==> src/rtl/x2m_ff.sv <==
`default_nettype none
// ============================================================================
// Module      : x2m_ff
// Description : Execute-to-Memory pipeline register. Supports stall (hold),
//               flush (bubble insert) and a RUN/HALT/HALTED retirement FSM
//               with a sticky haltedM flag.
//               Optional stall/bubble performance counters are built when
//               the macro X2M_PERF_CNT_EN is defined.
// Revision    : 1.0 - initial release
// ============================================================================
module x2m_ff (
  input  logic        clk,
  input  logic        rst,
  input  logic [15:0] aluResX,
  input  logic [15:0] wrtDataX,
  input  logic [15:0] incPCX,
  input  logic        memWrtX,
  input  logic        readEnX,
  input  logic        regWrtX,
  input  logic        haltX,
  input  logic        validX,
  input  logic [1:0]  wbDataSelX,
  input  logic [2:0]  wrtRegX,
  input  logic        stallM,
  input  logic        flushX,
  output logic [15:0] aluResM,
  output logic [15:0] wrtDataM,
  output logic [15:0] incPCM,
  output logic        memWrtM,
  output logic        readEnM,
  output logic        regWrtM,
  output logic        haltM,
  output logic        validM,
  output logic [1:0]  wbDataSelM,
  output logic [2:0]  wrtRegM,
`ifdef X2M_PERF_CNT_EN
  output logic [15:0] stallCnt,
  output logic [15:0] bubbleCnt,
`endif
  output logic        haltedM
);

  typedef enum logic [1:0] {
    RUN    = 2'd0,
    HALT   = 2'd1,
    HALTED = 2'd2
  } state_e;

  // One pipeline entry; an all-zero entry is a bubble.
  typedef struct packed {
    logic [15:0] alu;
    logic [15:0] wdata;
    logic [15:0] pc;
    logic        mem_wrt;
    logic        read_en;
    logic        reg_wrt;
    logic        halt;
    logic        valid;
    logic [1:0]  wb_sel;
    logic [2:0]  wrt_reg;
  } entry_t;

  state_e state_q, state_d;
  entry_t entry_q, entry_d;
  logic   halted_q;

  // Next-state and next-entry selection; hold is the default action.
  always_comb begin
    state_d = state_q;
    entry_d = entry_q;
    case (state_q)
      RUN: begin
        if (stallM) begin
          entry_d = entry_q;
        end else if (flushX || !validX) begin
          // Invalid or squashed entries become bubbles so that no control
          // bit can ever be set alongside validM=0.
          entry_d = '0;
        end else begin
          entry_d = '{alu:     aluResX,
                      wdata:   wrtDataX,
                      pc:      incPCX,
                      mem_wrt: memWrtX,
                      read_en: readEnX,
                      reg_wrt: regWrtX,
                      halt:    haltX,
                      valid:   1'b1,
                      wb_sel:  wbDataSelX,
                      wrt_reg: wrtRegX};
          if (haltX) state_d = HALT;
        end
      end
      HALT: begin
        // Halt entry sits on the outputs until M is free, then retires.
        if (!stallM) begin
          entry_d = '0;
          state_d = HALTED;
        end
      end
      HALTED: begin
        entry_d = '0;
      end
      default: begin
        entry_d = '0;
        state_d = RUN;
      end
    endcase
  end

  // State, entry and sticky halted flag registers.
  always_ff @(posedge clk) begin
    if (rst) begin
      state_q  <= RUN;
      entry_q  <= '0;
      halted_q <= 1'b0;
    end else begin
      state_q  <= state_d;
      entry_q  <= entry_d;
      halted_q <= (state_d == HALTED);
    end
  end

  assign aluResM    = entry_q.alu;
  assign wrtDataM   = entry_q.wdata;
  assign incPCM     = entry_q.pc;
  assign memWrtM    = entry_q.mem_wrt;
  assign readEnM    = entry_q.read_en;
  assign regWrtM    = entry_q.reg_wrt;
  assign haltM      = entry_q.halt;
  assign validM     = entry_q.valid;
  assign wbDataSelM = entry_q.wb_sel;
  assign wrtRegM    = entry_q.wrt_reg;
  assign haltedM    = halted_q;

`ifdef X2M_PERF_CNT_EN
  logic [15:0] stall_cnt_q;
  logic [15:0] bubble_cnt_q;
  logic        stall_cnt_en;
  logic        bubble_cnt_en;

  assign stall_cnt_en  = stallM && (state_q != HALTED);
  assign bubble_cnt_en = (state_q == RUN) && !stallM && (flushX || !validX);

  // Saturating counters for stall cycles and bubbles inserted while running.
  always_ff @(posedge clk) begin
    if (rst) begin
      stall_cnt_q  <= '0;
      bubble_cnt_q <= '0;
    end else begin
      if (stall_cnt_en && (stall_cnt_q != 16'hFFFF))
        stall_cnt_q <= stall_cnt_q + 16'd1;
      if (bubble_cnt_en && (bubble_cnt_q != 16'hFFFF))
        bubble_cnt_q <= bubble_cnt_q + 16'd1;
    end
  end

  assign stallCnt  = stall_cnt_q;
  assign bubbleCnt = bubble_cnt_q;
`endif

endmodule
`default_nettype wire
==> config.mk <==
export PLATFORM = ihp-sg13g2
export DESIGN_NAME = x2m_ff
export DESIGN_NICKNAME = d
export VERILOG_FILES = /design/src/rtl/x2m_ff.sv
export SDC_FILE = /design/constraint.sdc
export NUM_CORES = 1
export LEC_CHECK = 0
export CAP_MARGIN = 30
export CORE_UTILIZATION = 35
export DETAILED_ROUTE_END_ITERATION = 12
export DONT_BUFFER_PORTS = 1
export GPL_TIMING_DRIVEN = 0
export PLACE_DENSITY = 0.56
export RECOVER_POWER = 50
export SLEW_MARGIN = 20
export SYNTH_ARGS = -nofsm -noshare
export SYNTH_HDL_FRONTEND = slang
export SYNTH_SLANG_ARGS = --single-unit
==> constraint.sdc <==
create_clock -name clk -period 1 [get_ports clk]
set_clock_uncertainty 0.2 [all_clocks]
set_input_delay 0.2 -clock clk [delete_from_list [all_inputs] [get_ports clk]]
set_output_delay 0.2 -clock clk [all_outputs]
set_load 0.005 [all_outputs]
==> flow_metrics.tcl, run 1 <==
set metrics [dict create \
    worst_path_most_repeated_cell "sg13g2_buf_16" \
    critical_path.cell_chain "nor2_2, buf_8, nand4_1, buf_2, buf_8, buf_16, buf_16, buf_16, buf_1, o21ai_1" \
    clockRootBuffer "sg13g2_buf_4" \
    cellLeakagePower_nw 394 \
    max_slew.worst_pin.slew_ps 187 \
    globalRoute.totalOverflow 0 \
    yosysSeqAreaShare_pct 64.2 \
    max_cap_violations 0 \
    yosys-top-cells-area "sg13g2_dfrbpq_1 64%, sg13g2_nand3_1 12%, sg13g2_o21ai_1 11%" \
    mappedNetlistArea_sq_um 4580 \
    dpl_cell_area_sq_um 5180 \
    grt_max_degree 17 \
    antenna_found_initial 0 \
    net_switching_power_figure_uw 931 \
    rsz0062_at_grt "yes" \
    tritoncts_num_sinks 60 \
    floorplan.core_area_sq_um 12500 \
    post_detailed_route_drc_marker_count 0 \
    start_util_pct 36.7 \
    gp_routability_congestion 0.520 \
    clkSlewWorstSetupHoldPaths_ps 30 \
    critical-path-slowest-cell "sg13g2_dfrbpq_2" \
    nets 497 \
    syn_area_per_cell_sq_um 17.3 \
    most-common-layout-cells "62 x sg13g2_inv_1, 60 x sg13g2_tiehi, 60 x sg13g2_dlygate4sd3_1, 59 x sg13g2_nand3_1, 59 x sg13g2_dfrbpq_1" \
    power_density_nw_per_um2 818 \
    grt_pass1_wl_mm 17.3 \
    failed_checks "fanout limit, setup timing" \
    status "finished with violations" \
    storage_element_area_sq_um 2940 \
    route.final.wire_length_mm 11.7 \
    post-route-period-util_pct 133 \
    clk_latency_ps 330 \
    final_hold_viol_count 0 \
    antenna_violating_nets_left 0 \
    antenna-diode-count 0 \
    worst_relative_slew_slack_pct 92.5 \
    worstPathMaxFanout 8 \
    vdd.ir_drop.worst_uv 10800 \
    port-buffer-count 0 \
    detailroute.via_count 2245 \
    global_route.usage.total_pct 7.23 \
    wl_per_cell_um 26.1 \
    die_area_sq_um 22300 \
    worstSetupPathType "flop to flop" \
    maxClockFrequency_mhz 754 \
    dp_cells 342 \
    tapCellCount 0 \
    synth_top_cell_by_area "sg13g2_dfrbpq_1" \
    internal-power_mw 4.89 \
    layout_commonest_cell "sg13g2_inv_1" \
    final_number_of_max_transition_violations 0 \
    setup_viol 59 \
    post_drt_via_cell_ratio 5.01 \
    ys_ff_latch 60 \
    timing.final.ws_setup_ps -327 \
    first_iter_violations 99 \
    sw_frac_of_total_pct 16.0 \
    critPathMaxStageDelay_ps 210 \
    final_cells 448 \
    die_width_um 149 \
    number_of_buffers_created_by_cts 17 \
    p_clk_share_pct 35.7 \
    drt_pre_antenna_iters 4 \
    rows 29 \
    crit_path_launch_type "flop" \
    layout-drive-gt1-share_pct 12.3 \
    timing.critical_path.to_type "flop" \
    critPathRequiredTime_ps 1000 \
    netlist-cell-type-count 14 \
    cts_tree "done" \
    dpl.hpwl_mm 8.22 \
    fanout_violations 1 \
    num-fill-cells 657 \
    number_of_global_route_vias_before_repair 2389 \
    worst_slack_after_detailed_placement_ps -660 \
    signal_arrival_time_at_the_worst_endpoint_ps 1330 \
    syn_to_final_growth_pct 55.4 \
    area_share_of_the_largest_cell_type_after_synthesis_pct 64.2 \
    min_period_ps 1330 \
    power.sequential.fraction_pct 57.5 \
    clockBufferDepth 2 \
    combPwrFrac_pct 6.8 \
    postSynthCellCount 265 \
    finish.instance_area_sq_um 7120 \
    yosysWarnings 1 \
    floorplan.io_pins 121 \
    die_y_um 149 \
    holdCritPathClass "input pin to flop" \
    multiInputGateArea_sq_um 1130 \
    h-tree-depth 4 \
]
==> flip-flops by register name (all words and copies together) (netlist names) <==
name	flops
aluResM	16
incPCM	16
regWrtM	1
wbDataSelM	2
wrtRegM	3
readEnM	1
state_q	2
validM	1
haltM	1
wrtDataM	16
memWrtM	1
==> path summary, 6_finish.rpt <==
kind                                           startpoint  slack, ps  cells after the start                        end
worst min register to register  wrtDataM[14]$_SDFFE_PP0P_        100                      2  wrtDataM[14]$_SDFFE_PP0P_
worst min-delay path                               stallM          2                      4    incPCM[15]$_SDFFE_PP0P_
worst max register to register      state_q[1]$_SDFF_PP0_       -330                     10  wrtDataM[10]$_SDFFE_PP0P_
worst max-delay path                state_q[1]$_SDFF_PP0_       -330                     10  wrtDataM[10]$_SDFFE_PP0P_
==> power by group through the flow <==
stage / sequential, mW / clock [mW] / combinational [mW]
floorplan: 3.37 / 0 / 0.123
global placement: 3.38 / 0 / 0.153
detailed placement: 3.38 / 0 / 0.172
CTS: 3.35 / 2.13 / 0.371
global route: 3.35 / 2.24 / 0.432
finish: 3.35 / 2.08 / 0.395
==> cell type report <==
cell class	count	area share, %
sequential	60	41.3
timing repair buffer	92	21.2
multi-input combinational	125	15.9
clock buffer	28	6.63
tie	60	6.12
inverter	58	4.44
buffer	21	4.03
clock inverter	4	0.306
==> kinds of logic (layout without fill, tap and decap cells) <==
kind of cell / count (synthesis) / count (layout) / synth area share, %
flip-flops: 60 / 60 / 64.2
AND/OR/NAND/NOR: 66 / 66 / 12.9
other: 1 / 60 / 0.158
buffers and inverters: 79 / 203 / 11.1
AO/OA/AOI/OAI: 59 / 59 / 11.7
==> critical path, delay by kind of cell (launching register included) <==
family / cells / cell delay [ps]
compound gates: 1 / 70
simple gates: 2 / 160
flops: 1 / 210
buf+inv: 7 / 560
==> layer usage <==
layer,vias to the layer above,GRT usage [%],wire length (um)
Metal1,1208,-,-
Metal2,1019,19.3,6910
Metal3,18,10.6,4690
Metal4,0,0,79
Metal5,-,0,0
==> stage by stage <==
stage	util (%)	hold WS (ps)	setup TNS, ps	total power [mW]
floorplan	-	55.8	-2500	3.49
global placement	40.5	58.9	-11000	3.53
detailed placement	41.5	62.3	-21290	3.55
CTS	56.0	-229	-14150	5.85
global route	57.1	23.6	-17600	6.03
finish	57.1	1.50	-14190	5.82
==> cell usage after synthesis <==
master	instances
sg13g2_inv_1	58
sg13g2_nand2_1	1
sg13g2_nor2b_1	1
sg13g2_dfrbpq_1	60
sg13g2_nand4_1	1
sg13g2_a21oi_1	1
sg13g2_nand3_1	59
sg13g2_buf_8	1
sg13g2_o21ai_1	58
sg13g2_buf_1	11
sg13g2_tiehi	1
sg13g2_buf_4	1
sg13g2_nor2_1	4
sg13g2_buf_2	8
==> repair_timing <==
item	4_1_cts	5_1_grt
setup buffers	9	5
setup endpoints to repair	59	59
hold buffers	59	1
pin swaps	6	6
gates resized for setup	43	12
endpoints found under the hold margin	59	1
(Power assumes the default switching activity.)
==> run 2: changes to the inputs <==
CORE_UTILIZATION = 50   (was 35)
PLACE_DENSITY = 0.74   (was 0.56)
==> run 2 against run 1 <==
The flow finishes with violations (hold timing, fanout limit, setup timing). Via count is 2.3% higher. Hold slack got worse by 270 ps. Worst setup slack better by 25 ps. Critical path depth down 1. Wire length is 0.92% higher. Total power shrank 1.0%. Core utilization grew 23 points. Die area decreased by 23%. Largest power group unchanged.
==> flow_metrics.tcl, run 2 (synthesized netlist as in run 1, its figures left out) <==
set metrics [dict create \
    status "finished with violations" \
    failed_checks "hold timing, fanout limit, setup timing" \
    clk_latency_ps 330 \
    rows 24 \
    worstSetupStartpoint "state_q[1]$_SDFF_PP0_" \
    dp_cells 342 \
    globalRoute.totalOverflow 0 \
    setup_viol 59 \
    timing.final.ws_setup_ps -302 \
    finish.instance_area_sq_um 6930 \
    regToRegStartpoint "state_q[1]$_SDFF_PP0_" \
    number_of_global_route_vias_before_repair 2351 \
    final_hold_viol_count 4 \
    clockRootBuffer "sg13g2_buf_4" \
    final_cells 442 \
    global_route.usage.total_pct 9.60 \
    dpl_cell_area_sq_um 5180 \
    post-route-period-util_pct 130 \
    timing.critical_path.to_type "flop" \
    worstSetupPathType "flop to flop" \
    nets 491 \
    vdd.ir_drop.worst_uv 6120 \
    power_density_nw_per_um2 831 \
    die_area_sq_um 17100 \
    cellLeakagePower_nw 170 \
    clockBufferDepth 2 \
    layout-drive-gt1-share_pct 10.2 \
    fanout_violations 1 \
    die_y_um 131 \
    hold_depth 1 \
    port-buffer-count 0 \
    worstPathMaxFanout 8 \
    clkSlewWorstSetupHoldPaths_ps 30 \
    timing.setup.tns_ps -14560 \
    min_period_ps 1300 \
    crit_path_launch_type "flop" \
    dpl.hpwl_mm 7.91 \
    number_of_buffers_created_by_cts 17 \
    post_detailed_route_drc_marker_count 0 \
    wl_per_cell_um 26.7 \
    total_power_mw 5.76 \
    layout_commonest_cell "sg13g2_inv_1" \
    max_slew.worst_pin.slew_ps 190 \
    antenna_found_initial 0 \
    grt_max_degree 17 \
    first_iter_violations 206 \
    drt_pre_antenna_iters 4 \
    post_drt_via_cell_ratio 5.20 \
    worst_hold_check_slack_ps -272 \
    max_cap_violations 0 \
    hold_path_end "state_q[1]$_SDFF_PP0_" \
    most-common-layout-cells "62 x sg13g2_inv_1, 60 x sg13g2_tiehi, 59 x sg13g2_nand3_1, 59 x sg13g2_dfrbpq_1, 59 x sg13g2_dlygate4sd3_1" \
    syn_to_final_growth_pct 51.4 \
    tritoncts_num_sinks 60 \
    worst_slack_after_detailed_placement_ps -624 \
    signal_arrival_time_at_the_worst_endpoint_ps 1300 \
    tapCellCount 0 \
    critPathRequiredTime_ps 990 \
    detailroute.via_count 2297 \
    maxClockFrequency_mhz 768 \
    final_number_of_max_transition_violations 0 \
    antenna-diode-count 0 \
    route.final.wire_length_mm 11.8 \
    die_width_um 131 \
    floorplan.core_area_sq_um 8620 \
    cts_tree "done" \
    worst_relative_slew_slack_pct 92.4 \
    floorplan.io_pins 121 \
    worstHoldStart "rst" \
    h-tree-depth 4 \
    reg2reg_to "wrtDataM[8]$_SDFFE_PP0P_" \
    holdCritPathClass "input pin to flop" \
    antenna_violating_nets_left 0 \
    gp_routability_congestion 0.549 \
    reg2reg_depth 9 \
    rsz0062_at_grt "yes" \
    start_util_pct 53.1 \
    flop2flop_setup_slack_ps -300 \
    grt_pass1_wl_mm 17.6 \
]
## run 2: report_power, final
part	internal (mW)	switching (mW)
Clock	1.34	0.713
Combinational	0.202	0.159
Sequential	3.32	0.0295
## run 2: what timing repair did
action	4_1_cts	5_1_grt
hold buffers	58	1
resized for setup	30	3
setup buffers	7	3
setup endpoints to repair	59	59
hold endpoints to repair	59	5
pin swaps	7	4
cloned	0	0
## run 2: final cells by class
class	instances	area [sq um]
inverters	58	316
plain buffers	21	281
fillers	320	1690
clock inverters	4	21.8
tie cells	60	435
flip-flops and latches	60	2940
multi-input cells	125	1130
clock buffers	28	472
repair buffers	86	1330
## run 2: per-layer routing
metal   GRT usage (%)  up-vias  wire [um]
Metal1              -     1187          -
Metal2           27.0     1080       6980
Metal3           12.9       30       4590
Metal4          0.382        0        215
Metal5              0        -          0
## run 2: worst max-delay path, cell delays in order (launching register included)
cell and delay (ps):
sg13g2_dfrbpq_2 210, sg13g2_nor2_2 70, sg13g2_buf_8 90, sg13g2_nand4_1 100, sg13g2_buf_2 120, sg13g2_buf_8 80
sg13g2_buf_16 70, sg13g2_buf_16 70, sg13g2_buf_16 70, sg13g2_o21ai_1 90
## run 2: through the flow
step | hold slack [ps] | util [%]
detailed placement | 63.9 | 60.0
global route | -289 | 80.4
global placement | 58.4 | 58.5
finish | -272 | 80.4
CTS | -277 | 80.0
floorplan | 55.8 | -
## run 2: worst max-delay path by stage
| stage | to | slack (ps) | cells past startpoint |
|---|---|---|---|
| final | wrtDataM[8]$_SDFFE_PP0P_ | -300 | 9 |
| after global routing | wrtDataM[5]$_SDFFE_PP0P_ | -410 | 9 |
| after detailed placement | wrtDataM[2]$_SDFFE_PP0P_ | -620 | 9 |
| after floorplan | wrtDataM[10]$_SDFFE_PP0P_ | -90 | 7 |
| after CTS | wrtDataM[5]$_SDFFE_PP0P_ | -290 | 9 |
| after global placement | wrtDataM[5]$_SDFFE_PP0P_ | -200 | 7 |
==> run 3: changes to the inputs <==
CTS_BUF_LIST = sg13g2_buf_4 sg13g2_buf_8   (was unset)
==> run 3 against run 2 <==
Largest power group unchanged. Largest cell class unchanged. Combinational power about the same. Sequential cell count unchanged. Fmax up 0.73%. Die area unchanged. Worst setup slack better by 9.4 ps. Clock power down 4%. The flow still finishes with violations (hold timing, fanout limit, setup timing). Highest routed layer unchanged. Hold slack about the same. Sequential power about the same.
==> flow_metrics.tcl, run 3 (synthesized netlist as in run 1, its figures left out) <==
set metrics [dict create \
    route.final.wire_length_mm 11.7 \
    nets 490 \
    max_slew.worst_pin.slew_ps 191 \
    post_detailed_route_drc_marker_count 0 \
    vdd.ir_drop.worst_uv 7900 \
    timing.critical_path.to_type "flop" \
    power_density_nw_per_um2 824 \
    antenna_violating_nets_left 0 \
    reg2reg_depth 10 \
    drt_pre_antenna_iters 4 \
    h-tree-depth 4 \
    internal-power_mw 4.77 \
    detail_route.wirelength.metal2_mm 6.92 \
    most-common-layout-cells "73 x sg13g2_inv_1, 60 x sg13g2_tiehi, 59 x sg13g2_nand3_1, 59 x sg13g2_dfrbpq_1" \
    worstPathMaxFanout 8 \
    port-buffer-count 0 \
    failed_checks "hold timing, fanout limit, setup timing" \
    global_route.usage.total_pct 9.50 \
    final_cells 441 \
    net_switching_power_figure_uw 914 \
    rsz0062_at_grt "yes" \
    crit_path_launch_type "flop" \
    dp_cells 342 \
    syn_to_final_growth_pct 50.6 \
    post_cts_hold_buffers 58 \
    first_iter_violations 180 \
    worst_slack_after_detailed_placement_ps -624 \
    min_period_ps 1290 \
    worst_relative_slew_slack_pct 92.4 \
    die_width_um 131 \
    number_of_global_route_vias_before_repair 2355 \
    grt_max_degree 17 \
    clk_latency_ps 330 \
    critPathRequiredTime_ps 1010 \
    status "finished with violations" \
    metal4_length_um 210 \
    post-route-period-util_pct 129 \
    layout-drive-gt1-share_pct 9.98 \
    gp_routability_congestion 0.549 \
    clockRootBuffer "sg13g2_buf_4" \
    holdCritPathClass "input pin to flop" \
    num-fill-cells 321 \
    tapCellCount 0 \
    cts_tree "done" \
    final_hold_viol_count 5 \
    detailroute.via_count 2281 \
    setup_viol 59 \
    tritoncts_num_sinks 60 \
    total_power_mw 5.68 \
    p_clk_share_pct 34.8 \
    dpl.hpwl_mm 7.91 \
    globalRoute.totalOverflow 0 \
    antenna-diode-count 0 \
    timing.final.ws_setup_ps -292 \
    max_cap_violations 0 \
    fanout_violations 1 \
    worst_hold_check_slack_ps -271 \
    number_of_buffers_created_by_cts 17 \
    grt_pass1_wl_mm 17.5 \
    combPwrFrac_pct 6.3 \
    cellLeakagePower_nw 171 \
    dr_wl_metal3_mm 4.58 \
    die_area_sq_um 17100 \
    clkSlewWorstSetupHoldPaths_ps 30 \
    final_number_of_max_transition_violations 0 \
    clockBufferDepth 2 \
    rows 24 \
    hold_depth 1 \
    floorplan.core_area_sq_um 8620 \
    die_y_um 131 \
    worstSetupPathType "flop to flop" \
    floorplan.io_pins 121 \
    signal_arrival_time_at_the_worst_endpoint_ps 1300 \
    power.sequential.fraction_pct 58.9 \
    layout_commonest_cell "sg13g2_inv_1" \
    wl_per_cell_um 26.5 \
    sw_frac_of_total_pct 16.1 \
    maxClockFrequency_mhz 774 \
    antenna_found_initial 0 \
    start_util_pct 53.1 \
    post_drt_via_cell_ratio 5.17 \
]
==> run 3: cell types whose count changed in the layout (fill, tap and decap cells not counted) <==
cell | previous run | this run
sg13g2_dlygate4sd3_1 | 59 | 58
sg13g2_buf_1 | 34 | 24
sg13g2_buf_2 | 10 | 9
sg13g2_inv_1 | 62 | 73
==> run 3: what timing repair did <==
| action | CTS | global route |
|---|---|---|
| setup buffers | 7 | 3 |
| pin swaps | 7 | 4 |
| endpoints found under the hold margin | 59 | 5 |
| gates resized for setup | 30 | 2 |
| endpoints found under the setup margin | 59 | 59 |
==> run 3: layout make-up <==
class                           count  area (sq um)  area share (%)
Clock inverter                     15          81.6            1.18
Multi-Input combinational cell    125          1130            16.4
Inverter                           58           316            4.58
Timing Repair Buffer               85          1310            19.1
Tie cell                           60           435            6.32
Sequential cell                    60          2940            42.7
Buffer                             21           281            4.08
Clock buffer                       17           392            5.68
==> run 3: layer usage <==
metal	GRT usage, %	vias to the layer above	part of all wire (%)
Metal4	0.382	0	1.8
Metal2	26.5	1058	59
Metal3	12.9	35	39
Metal5	0	-	0
Metal1	-	1188	-
==> run 3: stage by stage <==
step                      area (sq um)  utilization [%]  hold WS [ps]  TNS (ps)
after global placement            5050             58.5          58.4     -9780
after CTS                         6870             79.7          -277    -14500
after detailed placement          5180             60.0          63.9    -20410
after floorplan                   5050                -          55.8     -2500
after global routing              6890             80.0          -285    -20990
final                             6890             80.0          -271    -14570
==> run 3: final timing paths <==
check / to / startpoint / slack [ps]
setup / recovery: validM$_SDFFE_PP0P_ / state_q[1]$_SDFF_PP0_ / -290
hold / removal: state_q[1]$_SDFF_PP0_ / rst / -270
setup reg to reg: validM$_SDFFE_PP0P_ / state_q[1]$_SDFF_PP0_ / -290
hold reg to reg: wrtRegM[0]$_SDFFE_PP0P_ / wrtRegM[0]$_SDFFE_PP0P_ / 100
==> run 3: power groups by stage <==
stage	registers (mW)	logic, mW	clock network, mW
CTS	3.35	0.341	1.98
detailed placement	3.38	0.167	0
global route	3.35	0.390	2.10
finish	3.35	0.358	1.97
global placement	3.38	0.148	0
floorplan	3.37	0.123	0
==> run 3: critical path, stage by stage (launching register included) <==
cell and delay [ps]:
sg13g2_dfrbpq_2 210, sg13g2_nor2_2 70, sg13g2_buf_8 90, sg13g2_nand4_1 100, sg13g2_buf_2 120, sg13g2_buf_8 80
sg13g2_buf_16 70, sg13g2_buf_16 70, sg13g2_buf_16 70, sg13g2_buf_1 70, sg13g2_nand2_2 30
